[src/rtl/gpio_pkg.sv]
// Register map, FSM state encoding and timing constants shared by the
// GPIO interrupt-servicing Avalon-MM master.
package gpio_pkg;

    localparam int REG_DATA     = 0;
    localparam int REG_ENABLE   = 4;
    localparam int REG_IRQ_MASK = 8;
    localparam int REG_IRQ_POL  = 12;
    localparam int REG_IRQ_ACK  = 16;

    // Idle cycles after the ack write so the responder's registered ack
    // has cleared irq before it is sampled again.
    localparam int GUARD_CYCLES = 2;

    typedef enum logic [3:0] {
        ST_IDLE     = 4'd0,
        ST_WR_EN    = 4'd1,
        ST_WR_MASK  = 4'd2,
        ST_WR_POL   = 4'd3,
        ST_WAIT_IRQ = 4'd4,
        ST_RD_DATA  = 4'd5,
        ST_WR_ACK   = 4'd6,
        ST_GUARD    = 4'd7,
        ST_EVT_OUT  = 4'd8
    } master_state_t;

    function automatic logic is_bus_state(master_state_t s);
        return s inside {ST_WR_EN, ST_WR_MASK, ST_WR_POL, ST_RD_DATA, ST_WR_ACK};
    endfunction

endpackage

[src/rtl/avm_xfer.sv]
// Single Avalon-MM transfer engine: holds strobe/address/data until the
// responder accepts, and aborts a transfer stalled for 2^TMO_W-1 cycles.
module avm_xfer #(
    parameter int DATA_W = 32,
    parameter int ADDR_W = 5,
    parameter int TMO_W  = 16
) (
    input  logic              clk,
    input  logic              reset,
    input  logic              req,
    input  logic              rw,
    input  logic [ADDR_W-1:0] addr,
    input  logic [DATA_W-1:0] wdata,
    output logic              done,
    output logic [DATA_W-1:0] rdata,
    output logic              timeout,
    output logic [ADDR_W-1:0] avm_address,
    output logic              avm_write,
    output logic              avm_read,
    output logic [DATA_W-1:0] avm_writedata,
    input  logic [DATA_W-1:0] avm_readdata,
    input  logic              avm_waitrequest
);

    // The stalled cycle that fires the timeout is the one the counter would
    // advance to all-ones, so the strobe is high for exactly 2^TMO_W-1 stalls.
    localparam logic [TMO_W-1:0] TMO_LAST = ~TMO_W'(1);

    logic              strobe_reg;
    logic              rw_reg;
    logic [ADDR_W-1:0] addr_reg;
    logic [DATA_W-1:0] wdata_reg;
    logic [TMO_W-1:0]  tmo_cnt_reg;

    assign done          = strobe_reg && !avm_waitrequest;
    assign timeout       = strobe_reg && avm_waitrequest && (tmo_cnt_reg == TMO_LAST);
    assign rdata         = avm_readdata;
    assign avm_address   = addr_reg;
    assign avm_writedata = wdata_reg;
    assign avm_write     = strobe_reg && rw_reg;
    assign avm_read      = strobe_reg && !rw_reg;

    always_ff @(posedge clk) begin
        if (reset) begin
            strobe_reg  <= 1'b0;
            rw_reg      <= 1'b0;
            addr_reg    <= '0;
            wdata_reg   <= '0;
            tmo_cnt_reg <= '0;
        end else if (req) begin
            strobe_reg  <= 1'b1;
            rw_reg      <= rw;
            addr_reg    <= addr;
            wdata_reg   <= wdata;
            tmo_cnt_reg <= '0;
        end else if (done || timeout) begin
            strobe_reg  <= 1'b0;
            tmo_cnt_reg <= '0;
        end else if (strobe_reg) begin
            tmo_cnt_reg <= tmo_cnt_reg + 1'b1;
        end
    end

endmodule

[src/rtl/gpio_irq_master.sv]
// Configures a register-mapped GPIO responder, then services each interrupt
// (read data, ack, guard) and forwards the captured word on a valid/ready port.
module gpio_irq_master
    import gpio_pkg::*;
#(
    parameter int DATA_W = 32,
    parameter int ADDR_W = 5,
    parameter int TMO_W  = 16
) (
    input  logic              clk,
    input  logic              reset,
    input  logic              cfg_start,
    input  logic              cfg_stop,
    input  logic [DATA_W-1:0] cfg_enable,
    input  logic [DATA_W-1:0] cfg_mask,
    input  logic [DATA_W-1:0] cfg_pol,
    output logic [ADDR_W-1:0] avm_address,
    output logic              avm_write,
    output logic              avm_read,
    output logic [DATA_W-1:0] avm_writedata,
    input  logic [DATA_W-1:0] avm_readdata,
    input  logic              avm_waitrequest,
    input  logic              irq_i,
    output logic              evt_valid,
    output logic [DATA_W-1:0] evt_data,
    input  logic              evt_ready,
    output logic              busy,
    output logic              err_timeout
);

    localparam int GUARD_W = $clog2(GUARD_CYCLES + 1);

    master_state_t      state_reg, state_next;
    logic [DATA_W-1:0]  mask_reg, pol_reg, evt_data_reg;
    logic               evt_valid_reg, err_timeout_reg, stop_pend_reg;
    logic [GUARD_W-1:0] guard_cnt_reg;
    logic               guard_last, stop_now;

    logic              req, req_rw, x_done, x_timeout;
    logic [ADDR_W-1:0] req_addr;
    logic [DATA_W-1:0] req_wdata, x_rdata;

    assign guard_last = (guard_cnt_reg == GUARD_W'(GUARD_CYCLES - 1));
    assign stop_now   = cfg_stop || stop_pend_reg;

    always_comb begin
        state_next = state_reg;
        case (state_reg)
            ST_IDLE:     if (cfg_start) state_next = ST_WR_EN;
            ST_WR_EN:    if (x_timeout) state_next = ST_IDLE;
                         else if (x_done) state_next = stop_now ? ST_IDLE : ST_WR_MASK;
            ST_WR_MASK:  if (x_timeout) state_next = ST_IDLE;
                         else if (x_done) state_next = stop_now ? ST_IDLE : ST_WR_POL;
            ST_WR_POL:   if (x_timeout) state_next = ST_IDLE;
                         else if (x_done) state_next = stop_now ? ST_IDLE : ST_WAIT_IRQ;
            ST_WAIT_IRQ: if (stop_now) state_next = ST_IDLE;
                         else if (irq_i) state_next = ST_RD_DATA;
            // A stop seen during the read still finishes the ack so the
            // responder is never left with an unacknowledged interrupt.
            ST_RD_DATA:  if (x_timeout) state_next = ST_IDLE;
                         else if (x_done) state_next = ST_WR_ACK;
            ST_WR_ACK:   if (x_timeout) state_next = ST_IDLE;
                         else if (x_done) state_next = ST_GUARD;
            ST_GUARD:    if (guard_last) state_next = stop_now ? ST_IDLE : ST_EVT_OUT;
            ST_EVT_OUT:  if (stop_now) state_next = ST_IDLE;
                         else if (evt_ready) state_next = ST_WAIT_IRQ;
            default:     state_next = ST_IDLE;
        endcase
    end

    // Launch the transfer on the edge that enters a bus state, so each bus
    // state costs a single cycle when the responder does not stall.
    always_comb begin
        req       = 1'b0;
        req_rw    = 1'b1;
        req_addr  = '0;
        req_wdata = '0;
        if (state_next != state_reg) begin
            case (state_next)
                ST_WR_EN:   begin req = 1'b1; req_addr = ADDR_W'(REG_ENABLE);   req_wdata = cfg_enable; end
                ST_WR_MASK: begin req = 1'b1; req_addr = ADDR_W'(REG_IRQ_MASK); req_wdata = mask_reg;   end
                ST_WR_POL:  begin req = 1'b1; req_addr = ADDR_W'(REG_IRQ_POL);  req_wdata = pol_reg;    end
                ST_RD_DATA: begin req = 1'b1; req_rw = 1'b0; req_addr = ADDR_W'(REG_DATA); end
                ST_WR_ACK:  begin req = 1'b1; req_addr = ADDR_W'(REG_IRQ_ACK);  end
                default:    req = 1'b0;
            endcase
        end
    end

    always_ff @(posedge clk) begin
        if (reset) begin
            state_reg       <= ST_IDLE;
            mask_reg        <= '0;
            pol_reg         <= '0;
            evt_data_reg    <= '0;
            evt_valid_reg   <= 1'b0;
            err_timeout_reg <= 1'b0;
            stop_pend_reg   <= 1'b0;
            guard_cnt_reg   <= '0;
        end else begin
            state_reg     <= state_next;
            evt_valid_reg <= (state_next == ST_EVT_OUT);
            if (state_reg == ST_IDLE && cfg_start) begin
                mask_reg        <= cfg_mask;
                pol_reg         <= cfg_pol;
                err_timeout_reg <= 1'b0;
            end else if (x_timeout) begin
                err_timeout_reg <= 1'b1;
            end
            if (state_reg == ST_RD_DATA && x_done)
                evt_data_reg <= x_rdata;
            if (state_next == ST_IDLE)
                stop_pend_reg <= 1'b0;
            else if (cfg_stop && (is_bus_state(state_reg) || state_reg == ST_GUARD))
                stop_pend_reg <= 1'b1;
            guard_cnt_reg <= (state_reg == ST_GUARD) ? guard_cnt_reg + 1'b1 : '0;
        end
    end

    avm_xfer #(.DATA_W(DATA_W), .ADDR_W(ADDR_W), .TMO_W(TMO_W)) u_xfer (
        .clk             (clk),
        .reset           (reset),
        .req             (req),
        .rw              (req_rw),
        .addr            (req_addr),
        .wdata           (req_wdata),
        .done            (x_done),
        .rdata           (x_rdata),
        .timeout         (x_timeout),
        .avm_address     (avm_address),
        .avm_write       (avm_write),
        .avm_read        (avm_read),
        .avm_writedata   (avm_writedata),
        .avm_readdata    (avm_readdata),
        .avm_waitrequest (avm_waitrequest)
    );

    assign evt_valid   = evt_valid_reg;
    assign evt_data    = evt_data_reg;
    assign busy        = (state_reg != ST_IDLE);
    assign err_timeout = err_timeout_reg;

endmodule

[config.mk]
export PLATFORM = ihp-sg13g2
export DESIGN_NAME = gpio_irq_master
export DESIGN_NICKNAME = d
export VERILOG_FILES = /design/src/rtl/gpio_pkg.sv /design/src/rtl/avm_xfer.sv /design/src/rtl/gpio_irq_master.sv
export SDC_FILE = /design/constraint.sdc
export NUM_CORES = 1
export LEC_CHECK = 0
export BUFFER_PORTS_ARGS = -buffer_cell sg13g2_buf_2
export CAP_MARGIN = 20
export CORE_MARGIN = 20
export CORE_UTILIZATION = 43
export DETAILED_ROUTE_END_ITERATION = 8
export PLACE_DENSITY = 0.65
export SLEW_MARGIN = 20
export SYNTH_ARGS = -nofsm -noshare
export SYNTH_HDL_FRONTEND = slang
export SYNTH_HIERARCHICAL = 1
export SYNTH_SLANG_ARGS = --single-unit
[constraint.sdc]
create_clock -name clk -period 2.8 [get_ports clk]
set_clock_uncertainty 0.15 [all_clocks]
set_input_delay 0.14 -clock clk [delete_from_list [all_inputs] [get_ports clk]]
set_output_delay 0.14 -clock clk [all_outputs]
set_load 0.05 [all_outputs]
# Word level (Yosys, flattened, before mapping)
# Cells that the tools add are included.
[totals] inputBits=135 wordCells=87 reg_bits=160
[classes] n_addsub=2 n_reduce_logical=23 n_mux=31 eq_ne=17 bitwise_logic=1
[op_table] op="32-bit case mux with 3 select lines" count=1
[op_table] op="4-bit 2-to-1 mux" count=17
[op_table] op="4-bit case mux with 9 select lines" count=1
[op_table] op="32-bit 2-to-1 mux" count=1
[op_table] op="4-bit by 3-bit == test with 1-bit output (second input constant)" count=6
[op_table] op="5-bit case mux with 4 select lines" count=1
[op_table] op="16-bit by 1-bit adder with 16-bit output (second input constant)" count=1
[op_table] op="16-bit == test (second input constant)" count=1
[op_table] op="4-bit by 2-bit == test with 1-bit output (second input constant)" count=4
[op_table] op="4-bit by 1-bit == test with 1-bit output (second input constant)" count=2
[op_table] op="4-bit == test (second input constant)" count=2
[op_table] op="1-bit logical AND" count=8
[op_table] op="4-bit zero test" count=2
[op_table] op="1-bit 2-to-1 mux" count=6
[op_table] op="2-bit OR reduction" count=3
[op_table] op="5-bit 2-to-1 mux" count=1
[op_table] op="5-bit nonzero test" count=1
[op_table] op="5-bit OR reduction" count=1
[op_table] op="2-bit 2-to-1 mux" count=2
[op_table] op="4-bit inequality test" count=1
[op_table] op="4-bit nonzero test" count=1
[op_table] op="1-bit logical OR" count=3
[op_table] op="3-bit 2-to-1 mux" count=1
[op_table] op="3-bit OR reduction" count=1
[op_table] op="other kinds (5)" count=6

# Depth between registers and ports, before layout
# Gate-level depths: netlist of the first run.
[depth] word_depth=10 ltp_mapped=17 depth_no_buf=12

# Modules after synthesis
# Netlist of the first run, hierarchy kept.
[modules_own_cells] module="gpio_irq_master" cells_each=740 seq_area_each_um2=5094.8 area_each_um2=10949.9 n_inst=1
[modules_own_cells] module="avm_xfer" cells_each=292 seq_area_each_um2=2694.4 area_each_um2=4692.0 n_inst=1

# Least setup slack after synthesis of the first run
# OpenSTA, ideal clock, no wires.
[synth_path] path_type="flip-flop to flip-flop" startpoint="register u_xfer.tmo_cnt_reg[9]" endpoint="register u_xfer.wdata_reg[10] (netlist: u_xfer/avm_writedata[10])" arrival_time_ns=2.206 path_buffers=4 setup_time_ns=0.126 required_time_ns=2.524 setup_slack_ns=0.318 stages_incl_launch_ff=16 path_cell_list="dfrbpq_1 nand4_1 or4_1 nor2_1 or3_1 a21oi_1 a221oi_1 buf_4 buf_2 nand2_1 and2_1 a221oi_1 buf_1 buf_1 nand2_1 a21oi_1"
[synth_via] elab_chain_len=8 word_cells_on_any_way=19 classes_between="eq/ne (7); mux (10); reduce/logical (2)"
[synth_lines] item="from (decl)" line_no="avm_xfer.sv:33" rtl="logic [TMO_W-1:0] tmo_cnt_reg;"
[synth_lines] item="from (signal assigned)" line_no="avm_xfer.sv:60" rtl="tmo_cnt_reg <= tmo_cnt_reg + 1'b1;"
[synth_lines] item="16-bit == test (*)" line_no="avm_xfer.sv:36" rtl="assign timeout = strobe_reg && avm_waitrequest && (tmo_cnt_reg == TMO_LAST);"
[synth_lines] item="1-bit logical AND (*)" line_no="avm_xfer.sv:36"
[synth_lines] item="via x_timeout" line_no="gpio_irq_master.sv:39" rtl="logic req, req_rw, x_done, x_timeout;"
[synth_lines] item="4-bit 2-to-1 mux (on tied branches)"
[synth_lines] item="4-bit case mux with 9 select lines (*)" line_no="gpio_irq_master.sv:48" rtl="case (state_reg)"
[synth_lines] item="4-bit by 3-bit == test with 1-bit output, or another cell as far along" line_no="gpio_irq_master.sv:79" rtl="case (state_next)"
[synth_lines] item="5-bit OR reduction (no source line)"
[synth_lines] item="1-bit 2-to-1 mux" line_no="gpio_irq_master.sv:79"
[synth_lines] item="1-bit 2-to-1 mux (*)" line_no="gpio_irq_master.sv:78" rtl="if (state_next != state_reg) begin"
[synth_lines] item="via req" line_no="gpio_irq_master.sv:39"
[synth_lines] item="to (signal assigned)" line_no="avm_xfer.sv:54" rtl="wdata_reg <= wdata;"
[synth_lines] item="to (decl)" line_no="avm_xfer.sv:32" rtl="logic [DATA_W-1:0] wdata_reg;"
# Mark *: on every way through the listed nets, which the timed path passes. The rest lies on a longest branch.
# A chain may end at the register's enable or synchronous reset.

# Final worst setup path of the first run
[layout_path] startpoint="register u_xfer.tmo_cnt_reg[1]" endpoint="register u_xfer.wdata_reg[18] (netlist: u_xfer/avm_writedata[18])"
[layout_via] word_cells_on_any_way=19 classes_between="eq/ne (7); mux (10); reduce/logical (2)"
[layout_lines] item="16-bit == test (*)" line_no="avm_xfer.sv:36"
[layout_lines] item="1-bit logical AND (*)" line_no="avm_xfer.sv:36"
[layout_lines] item="via x_timeout" line_no="gpio_irq_master.sv:39"
[layout_lines] item="4-bit 2-to-1 mux (on tied branches)"
[layout_lines] item="4-bit case mux with 9 select lines (*)" line_no="gpio_irq_master.sv:48"
[layout_lines] item="4-bit by 2-bit == test with 1-bit output or 4-bit by 1-bit == test with 1-bit output (tied branches)" line_no="gpio_irq_master.sv:79"
[layout_lines] item="32-bit case mux with 3 select lines" line_no="gpio_irq_master.sv:79"
[layout_lines] item="32-bit 2-to-1 mux (*)" line_no="gpio_irq_master.sv:78"
[layout_lines] item="via req_wdata[18]" line_no="gpio_irq_master.sv:41" rtl="logic [DATA_W-1:0] req_wdata, x_rdata;"
# Marked as above.

==> qor.yml, run 1 <==
r2r_start: "u_xfer/tmo_cnt_reg[1]"
diodes: 0
ant_nets: 0
dpl.hpwl_mm: 30.3
ys_top_cells_by_area: "dfrbpq_1 50%, nand2_1 13%, a21oi_1 10%, buf_1 4.0%, a221oi_1 3.2%"
clock_latency_ns: 0.37
required_ns: 2.89
fillers: 1898
finalHoldViolCount: 0
cp_top_family: "simple AND/OR/NAND/NOR gates"
ioPinCount: 209
p_total_mw: 6.32
drv_slew: 0
synth_cell_type_count: 34
dpl.cell_count: 1413
cpMostUsedCell: "a21oi_1"
dieWidth_um: 231
cts_buffers: 49
clk_pin_slew_ns: 0.03
cts_sinks: 159
first_global_vias: 9005
timing.final.setup_violations: 0
min_to: "u_xfer/avm_writedata[9]"
tap-cell-count: 0
syn_area_mm2: 0.0156
cts_tree: "done"
grt_max_degree: 17
violations: "fanout limit"
min_period_ns: 2.64
wl_per_cell_um: 24.7
status: "finished with violations"
tns_ns: 0
via_per_inst: 5.29
stdcell_count: 1579
finalWirelength_mm: 39.0
arrival_ns: 2.73
die_area_mm2: 0.0532
synth_top_area_frac: 0.498
fp.dieH_um: 231
final_common_cell: "nand2_1"
yosysWarnings: 4
pre_cts_slack_ns: 0.110
num_vias: 8359
nets: 1715
tightest_slew_ns: 0.615
avgSynthCellArea_um2: 15.2
worst-r2r-cell-count: 15
layout_common_cells: "283 x nand2_1, 226 x buf_2, 174 x a21oi_1"
grt.overflow.total: 0
yosysTopAreaCell: "dfrbpq_1"
cp-end-kind: "flip-flop"
grt_pass1_wl_mm: 59.2
cp-start-kind: "flip-flop"
netlist_instances: 1032
rsz0062_at_grt: "true"
fin_ws_ns: 0.161
rows: 49
cap_violations: 0
max-slew-margin-rel: 0.755
fanout_violations: 1
drc: 0
ir_drop_uv: 8290
critPathMaxFanout: 8
antenna_found_initial: 0
worst_path_largest_cell_delay_ns: 0.31
path_cells: "nand4_1 -> or4_1 -> nor2_2 -> or3_1 -> a21oi_1 -> a221oi_1 -> buf_2 -> buf_2 -> buf_1 -> buf_1 -> a21oi_1 -> o21ai_1 -> a221oi_1 -> nand2_1 -> a21oi_1"
grtUsageTotal: 0.0959
cts-root-buf: "buf_8"
min_path_cells: 6
initial_core_util: 0.443
cts_buffer_depth: 3
leakagePower_nw: 972
timing.rr.end: "u_xfer/avm_writedata[18]"
hold_path.class: "in2reg"
slowest_stage: "a221oi_1"
fmax_mhz: 379
first_pass_iters: 4
synth_seq_cells: 159
cp_num_buf_inv: 4
r2r_slack_ns: 0.16
core_mm2: 0.0353
h-tree-depth: 5
hp-start: "cfg_enable[9]"
port_buffers: 208
place.gp.congestion: 0.582
area_growth_pct: 39.9
period_share: 0.942
drive_above_1_share: 0.198
powerDensity_mw_per_mm2: 289
yosysSeqAreaShare: 0.498
drt_iter0_markers: 402
path_class: "reg2reg"
## cell usage after synthesis
master / count
and3_1: 34
nor4_1: 8
nor4_2: 1
a22oi_1: 1
or3_1: 2
nand3b_1: 1
nor2_1: 26
buf_4: 4
buf_2: 20
nand4_1: 7
nand2b_2: 1
xor2_1: 4
nand2_1: 283
buf_1: 86
a21o_1: 5
nand3_1: 7
buf_8: 8
nor2b_1: 7
nand2_2: 30
dfrbpq_1: 159
tiehi: 2
o21ai_1: 37
nand2b_1: 3
inv_1: 42
nor3_1: 12
or2_1: 5
xnor2_1: 15
nor3_2: 1
a221oi_1: 35
buf_16: 3
a21oi_1: 174
tielo: 1
and2_1: 7
or4_1: 1
## area by class of cell
cell class	instances	area, um2	area share
Timing Repair Buffer	460	4750	0.217
Multi-Input combinational cell	707	6420	0.294
Inverter	42	230	0.0105
Clock inverter	1	5.44	0.000249
Sequential cell	159	7790	0.356
Clock buffer	49	1500	0.0688
Tie cell	161	1170	0.0534
## repair_timing
action | in CTS | in global routing
endpoints found under the setup margin | 0 | 49
hold buffers | 109 | 0
hold endpoints to repair | 116 | 0
resized for setup | 0 | 10
setup buffers | 0 | 7
## routing by layer
layer	routed length [um]	vias up	global-route usage	part of all wire
Metal1	-	4471	-	-
Metal2	19100	3762	0.218	0.49
Metal3	19000	126	0.168	0.49
Metal4	828	0	0.00252	0.021
Metal5	0	-	0	0
## metrics by stage
stage | util | instance area [um2] | hold slack (ns)
finish | 0.620 | 21900 | 0.0808
detailed placement | 0.524 | 18500 | 0.123
CTS | 0.618 | 21800 | 0.0491
global placement | 0.524 | 18500 | 0.117
global route | 0.620 | 21900 | 0.0789
floorplan | - | 16800 | 0.0958
## worst max-delay path by stage
| stage | from | to | slack (ns) | cells past startpoint |
|---|---|---|---|---|
| final | u_xfer/tmo_cnt_reg[1] | u_xfer/avm_writedata[18] | 0.16 | 15 |
| after global routing | u_xfer/tmo_cnt_reg[1] | u_xfer/avm_writedata[7] | -0.03 | 14 |
| after CTS | u_xfer/tmo_cnt_reg[9] | u_xfer/avm_writedata[16] | 0.06 | 14 |
| after floorplan | u_xfer/tmo_cnt_reg[9] | u_xfer/avm_writedata[10] | 0.32 | 15 |
| after detailed placement | u_xfer/tmo_cnt_reg[9] | u_xfer/avm_writedata[16] | 0.11 | 14 |
| after global placement | u_xfer/tmo_cnt_reg[1] | u_xfer/avm_writedata[16] | 0.20 | 14 |
## where the power goes
part,internal (mW),switching (mW)
sequential,3.19,0.0371
clock,1.69,0.770
combinational,0.271,0.351
total,5.16,1.16
## cells by family after synthesis
group,after synthesis,synth area share
other,3,0.00139
AO/OA/AOI/OAI,252,0.160
AND/OR/NAND/NOR,436,0.233
buffers and inverters,163,0.0906
flip-flops,159,0.498
XOR/XNOR,19,0.0176
## worst register-to-register path, stage by stage (launching register included)
cell and delay (ns):
dfrbpq_1 0.23, nand4_1 0.16, or4_1 0.29, nor2_2 0.11, or3_1 0.13, a21oi_1 0.05, a221oi_1 0.31, buf_2 0.20
buf_2 0.13, buf_1 0.14, buf_1 0.14, a21oi_1 0.09, o21ai_1 0.14, a221oi_1 0.11, nand2_1 0.07, a21oi_1 0.06
(Power assumes the default switching activity.)
==> run 2: changes to the inputs <==
- ABC_AREA: not set -> 1
==> run 2 against run 1 <==
  * The run still ends with fanout limit unresolved
  * Via count down 1.6%
  * Register-to-register slack better by 0.06 ns
  * First-iteration DRC count up 15%
  * Largest cell class unchanged
==> qor.yml, run 2 <==
timing.final.setup_violations: 0  # unchanged
netlist_instances: 1096  # +6.2%
ioPinCount: 209  # unchanged
first_pass_iters: 5  # +1
fp.dieH_um: 232  # +0.57%
fin_area_mm2: 0.0220  # +0.53%
port_buffers: 208  # unchanged
cts-root-buf: "buf_8"
synth_top_area_frac: 0.491  # -0.00678
finalHoldViolCount: 0  # unchanged
hold_path.class: "in2reg"
synthMostInstantiatedCell: "inv_1"
grt_max_degree: 17  # unchanged
path_cells: "nand4_1 -> nor3_1 -> and2_2 -> inv_1 -> nand2_1 -> nor2_1 -> nor2_1 -> nand2_2 -> nor2_2 -> inv_2 -> nor2_1 -> nor2_1 -> nand2_1 -> a21oi_1 -> nor2_1 -> nor2b_1 -> nor2b_2 -> inv_2 -> buf_1 -> nor3_1"
synth_common_cells: "189 x inv_1, 159 x dfrbpq_1, 140 x o21ai_1"
stdcell_count: 1637  # +3.7%
clock_latency_ns: 0.37  # about the same
dpl.cell_count: 1456  # +3.0%
yosysWarnings: 4  # unchanged
cts_buffers: 49  # unchanged
drv_slew: 0  # unchanged
first_global_vias: 8665  # -3.8%
layout_common_cells: "211 x buf_2, 190 x inv_1, 159 x dfrbpq_1, 159 x tiehi, 140 x o21ai_1"
ir_drop_uv: 4910  # -41%
grt.overflow.total: 0  # unchanged
tightest_slew_ns: 0.381  # -0.235 ns
fmax_mhz: 388  # +2.5%
syn_area_mm2: 0.0159  # +1.4%
final_common_cell: "buf_2"
pre_cts_slack_ns: 0.129  # +0.0189 ns
worst_path_largest_cell_delay_ns: 0.20  # -0.11 ns
initial_core_util: 0.438  # -0.00508
dpl.hpwl_mm: 27.6  # -9.0%
diodes: 0  # unchanged
fanout_violations: 1  # unchanged
core_mm2: 0.0362  # +2.6%
grtUsageTotal: 0.0897  # -0.00621
cp-start-kind: "flip-flop"
min_period_ns: 2.57  # -0.0641 ns
area_growth_pct: 38.7
cpMostUsedCell: "nor2_1"
cts_sinks: 159  # unchanged
synth_flop_cell: "dfrbpq_1"
arrival_ns: 2.66  # -0.07 ns
place_area_mm2: 0.0183  # -0.89%
die_area_mm2: 0.0538  # +1.1%
dieWidth_um: 232  # +0.57%
place.gp.congestion: 0.585  # +0.58%
cts_tree: "done"
synth_seq_cells: 159  # unchanged
period_share: 0.919  # -0.0229
violations: "fanout limit"
nets: 1773  # +3.4%
ys_top_cells_by_area: "dfrbpq_1 49%, o21ai_1 8.0%, inv_1 6.5%, a21oi_1 5.9%, nand2_1 4.9%"
synth_cell_type_count: 28  # -18%
tns_ns: 0  # unchanged
critPathMaxFanout: 8  # unchanged
yosysSeqAreaShare: 0.491  # -0.00678
whs_ns: 0.0200  # -0.0608 ns
yosysTopAreaCell: "dfrbpq_1"
wl_per_cell_um: 22.4  # -9.1%
path_class: "reg2reg"
cp_num_buf_inv: 4  # unchanged
status: "finished with violations"
grt_pass1_wl_mm: 56.2  # -5.0%
drive_above_1_share: 0.213  # +0.0150
cp-end-kind: "flip-flop"
via_per_inst: 5.02  # -5.1%
leakagePower_nw: 1040  # +6.8%
clk_pin_slew_ns: 0.03  # about the same
required_ns: 2.89  # about the same
avgSynthCellArea_um2: 14.5  # -4.5%
drc: 0  # unchanged
final_core_util: 0.608  # -0.0122
slowest_stage: "dfrbpq_1"
num_vias: 8224  # -1.6%
p_total_mw: 6.24  # -1.3%
drt_iter0_markers: 462  # +15%
cp_top_family: "simple AND/OR/NAND/NOR gates"
rows: 50  # +2.0%
ant_nets: 0  # unchanged
antenna_found_initial: 0  # unchanged
cap_violations: 0  # unchanged
powerDensity_mw_per_mm2: 284  # -1.8%
cts_buffer_depth: 3  # unchanged
h-tree-depth: 5  # unchanged
finalWirelength_mm: 36.7  # -5.7%
tap-cell-count: 0  # unchanged
max-slew-margin-rel: 0.848  # +0.0936
fin_ws_ns: 0.226  # +0.0641 ns
-- run 2: cell count changes after synthesis, moves of 35 or more --
cell,previous run,this run
a21oi_1,174,103
nand2_1,283,106
a221oi_1,35,0
inv_1,42,189
o21ai_1,37,140
nor2_1,26,78
nand3_1,7,72
-- run 2: report_power, final --
group / switching [mW] / internal, mW
clock network: 0.753 / 1.69
logic: 0.277 / 0.281
registers: 0.0361 / 3.20
total: 1.07 / 5.17
-- run 2: what timing repair did --
item,4_1_cts,5_1_grt
endpoints found under the setup margin,0,32
setup buffers,0,1
hold endpoints to repair,129,0
hold buffers,130,0
resized for setup,0,4
-- run 2: final timing paths --
path	cells past startpoint	to	from	slack [ns]
setup / recovery	20	u_xfer/tmo_cnt_reg[1]	u_xfer/tmo_cnt_reg[8]	0.23
hold / removal	7	u_xfer/avm_writedata[2]	cfg_enable[2]	0.02
setup reg to reg	20	u_xfer/tmo_cnt_reg[1]	u_xfer/tmo_cnt_reg[8]	0.23
hold reg to reg	1	guard_cnt_reg[0]	guard_cnt_reg[0]	0.12
-- run 2: routing by layer --
| layer | up-vias | track usage | wire [um] |
|---|---|---|---|
| Metal4 | 0 | 0.00234 | 804 |
| Metal1 | 4482 | - | - |
| Metal3 | 142 | 0.154 | 17400 |
| Metal2 | 3600 | 0.208 | 18600 |
| Metal5 | - | 0 | 0 |
-- run 2: area by class of cell --
type                    count  area [um2]
clock buffers              49        1500
repair buffers            433        4700
inverters                 196        1080
flip-flops and latches    159        7790
fillers                  1943       14200
multi-input cells         638        5740
clock inverters             1        5.44
tie cells                 161        1170
-- run 2: logic make-up after synthesis --
group | count (synthesis) | share of synthesized area
xor+xnor | 1 | 0.000915
compound gates | 243 | 0.139
flops | 159 | 0.491
simple gates | 394 | 0.222
other cells | 3 | 0.00137
buf+inv | 296 | 0.146
-- run 2: worst register-to-register path, stage by stage, from the launching register on --
cell and delay (ns):
dfrbpq_1 0.20, nand4_1 0.17, nor3_1 0.13, and2_2 0.18, inv_1 0.09, nand2_1 0.06
nor2_1 0.04, nor2_1 0.09, nand2_2 0.06, nor2_2 0.12, inv_2 0.10, nor2_1 0.11
nor2_1 0.05, nand2_1 0.05, a21oi_1 0.10, nor2_1 0.10, nor2b_1 0.12, nor2b_2 0.17
inv_2 0.09, buf_1 0.15, nor3_1 0.11
==> run 3: changes to the inputs <==
- CORE_MARGIN: 20 -> 30
- PLACE_DENSITY: 0.65 -> 0.66
==> run 3 against run 2 <==
  * Die area up 18%
  * Register-to-register slack hardly changed
  * The flow still finishes with violations (fanout limit)
  * Routed wire length rose by 6.9%
  * Largest power group unchanged
  * Critical endpoint is now u_xfer/tmo_cnt_reg[5]
  * Critical path depth unchanged
  * Non-clock buffer count rose by 9
  * First-iteration DRC count fell by 22%
  * Total power increased by 0.30%
  * Utilization is 0.31 points higher
  * Critical path type unchanged
==> qor.yml, run 3 (same netlist as run 2, synthesis figures left out) <==
status: "finished with violations"
violations: "fanout limit"
first_global_vias: 8673  # +0.092%
leakagePower_nw: 1030  # -0.29%
cp-end-kind: "flip-flop"
cts_tree: "done"
timing.final.setup_violations: 0  # unchanged
grt_pass1_wl_mm: 59.5  # +5.9%
drive_above_1_share: 0.212  # -0.000555
dieWidth_um: 252  # +8.6%
fp.dieH_um: 252  # +8.6%
grt_max_degree: 17  # unchanged
fillers: 1936  # -0.36%
timing.rr.end: "u_xfer/tmo_cnt_reg[5]"
multi_input_area_mm2: 0.00574  # unchanged
finalHoldViolCount: 0  # unchanged
hp-start: "cfg_enable[6]"
dpl.hpwl_mm: 30.0  # +8.9%
ioPinCount: 209  # unchanged
final_common_cell: "buf_2"
fmax_mhz: 390  # +0.53%
core_mm2: 0.0362  # unchanged
drc: 0  # unchanged
tightest_slew_ns: 0.280  # -0.101 ns
regArea_mm2: 0.00779  # unchanged
cts_buffers: 49  # unchanged
worst-r2r-cell-count: 20  # unchanged
powerDensity_mw_per_mm2: 283  # -0.22%
tns_ns: 0  # unchanged
grtUsageTotal: 0.0815  # -0.00821
p_sw_frac: 0.172  # +0.000915
fanout_violations: 1  # unchanged
switching_power_mw: 1.07  # +0.83%
tap-cell-count: 0  # unchanged
postCtsSetupRepairBufs: 0  # unchanged
cts-root-buf: "buf_8"
clock_latency_ns: 0.38  # about the same
r2r_start: "u_xfer/tmo_cnt_reg[10]"
seqPwrFrac: 0.516  # -0.002
min_period_ns: 2.56  # -0.0137 ns
hold_path.class: "in2reg"
cap_violations: 0  # unchanged
drt_iter0_markers: 360  # -22%
min_path_cells: 7  # unchanged
path_class: "reg2reg"
r2r_slack_ns: 0.24  # about the same
ant_nets: 0  # unchanged
wl_per_cell_um: 23.9  # +6.3%
num_vias: 8267  # +0.52%
arrival_ns: 2.65  # about the same
ir_drop_uv: 5260  # +7.2%
p_total_mw: 6.26  # +0.30%
max-slew-margin-rel: 0.888  # +0.0403
cp-start-kind: "flip-flop"
antenna_found_initial: 0  # unchanged
finalWirelength_mm: 39.3  # +6.9%
initial_core_util: 0.438  # unchanged
power.share.clock: 0.392  # about the same
rows: 50  # unchanged
combPwrFrac: 0.091  # about the same
port_buffers: 208  # unchanged
diodes: 0  # unchanged
rsz0062_at_grt: "false"
grt.overflow.total: 0  # unchanged
drv_slew: 0  # unchanged
via_per_inst: 5.02  # about the same
cts_buffer_depth: 3  # unchanged
place.gp.congestion: 0.571  # -2.5%
first_pass_iters: 5  # unchanged
die_area_mm2: 0.0635  # +18%
clk_pin_slew_ns: 0.03  # about the same
critPathMaxFanout: 8  # unchanged
layout_common_cells: "212 x buf_2, 190 x inv_1, 159 x dfrbpq_1, 159 x tiehi, 140 x o21ai_1"
period_share: 0.915  # -0.00488
h-tree-depth: 5  # unchanged
required_ns: 2.89  # about the same
min_to: "u_xfer/avm_writedata[6]"
cts_sinks: 159  # unchanged
nets: 1782  # +0.51%
area_growth_pct: 39.4
cp-startpoint: "u_xfer/tmo_cnt_reg[10]"
internal_power_mw: 5.18  # +0.18%
run 3: layout make-up:
type | instances | area share
tie cells | 161 | 0.0529
flip-flops and latches | 159 | 0.352
repair buffers | 442 | 0.218
clock inverters | 1 | 0.000246
inverters | 196 | 0.0490
multi-input cells | 638 | 0.260
clock buffers | 49 | 0.0680
run 3: how the worst max path moves through the flow:
stage / cells after the start / endpoint
after floorplan: 19 / u_xfer/avm_writedata[10]
after global placement: 20 / u_xfer/tmo_cnt_reg[0]
after detailed placement: 20 / u_xfer/tmo_cnt_reg[5]
after CTS: 20 / u_xfer/tmo_cnt_reg[5]
after global routing: 18 / u_xfer/avm_writedata[28]
final: 20 / u_xfer/tmo_cnt_reg[5]
run 3: worst max-delay path, stage by stage (launching register included):
cell and delay (ns):
dfrbpq_1 0.20, nand4_1 0.20, nor3_1 0.16, and2_2 0.19, inv_1 0.08, nand2_1 0.05, nor2_1 0.03, nor2_1 0.09
nand2_2 0.06, nor2_2 0.13, inv_2 0.08, nor2_1 0.09, nor2_1 0.05, nand2_1 0.05, a21oi_1 0.09, nor2_1 0.10
nor2b_1 0.11, nor2b_2 0.17, inv_2 0.09, buf_1 0.15, nor3_1 0.10
run 3: timing repair:
action,in CTS,in global routing
setup endpoints to repair,0,39
hold buffers,135,0
endpoints found under the hold margin,136,0
gates resized for setup,0,5
run 3: per-stage QoR:
step | worst slack, ns | hold slack [ns] | instances | cell area [um2] | utilization
global route | 0.0106 | 0.000357 | 1646 | 22100 | 0.611
floorplan | 0.538 | 0.0932 | 1254 | 17000 | -
finish | 0.239 | 0.0115 | 1646 | 22100 | 0.611
detailed placement | 0.184 | 0.112 | 1461 | 18400 | 0.508
global placement | 0.285 | 0.106 | 1461 | 18400 | 0.508
CTS | 0.133 | 0.000846 | 1646 | 22100 | 0.610
run 3: layer usage:
| layer | vias to the layer above | GRT usage | wire length [um] |
|---|---|---|---|
| Metal4 | 0 | 0.00120 | 1020 |
| Metal3 | 144 | 0.137 | 18500 |
| Metal1 | 4495 | - | - |
| Metal5 | - | 0 | 0 |
| Metal2 | 3628 | 0.194 | 19800 |
run 3: power by group through the flow:
stage,clock network [mW],registers [mW],logic (mW)
after CTS,2.50,3.23,0.563
after global routing,2.60,3.24,0.629
final,2.45,3.23,0.572
after detailed placement,0,3.26,0.438
after floorplan,0,3.27,0.317
after global placement,0,3.25,0.433
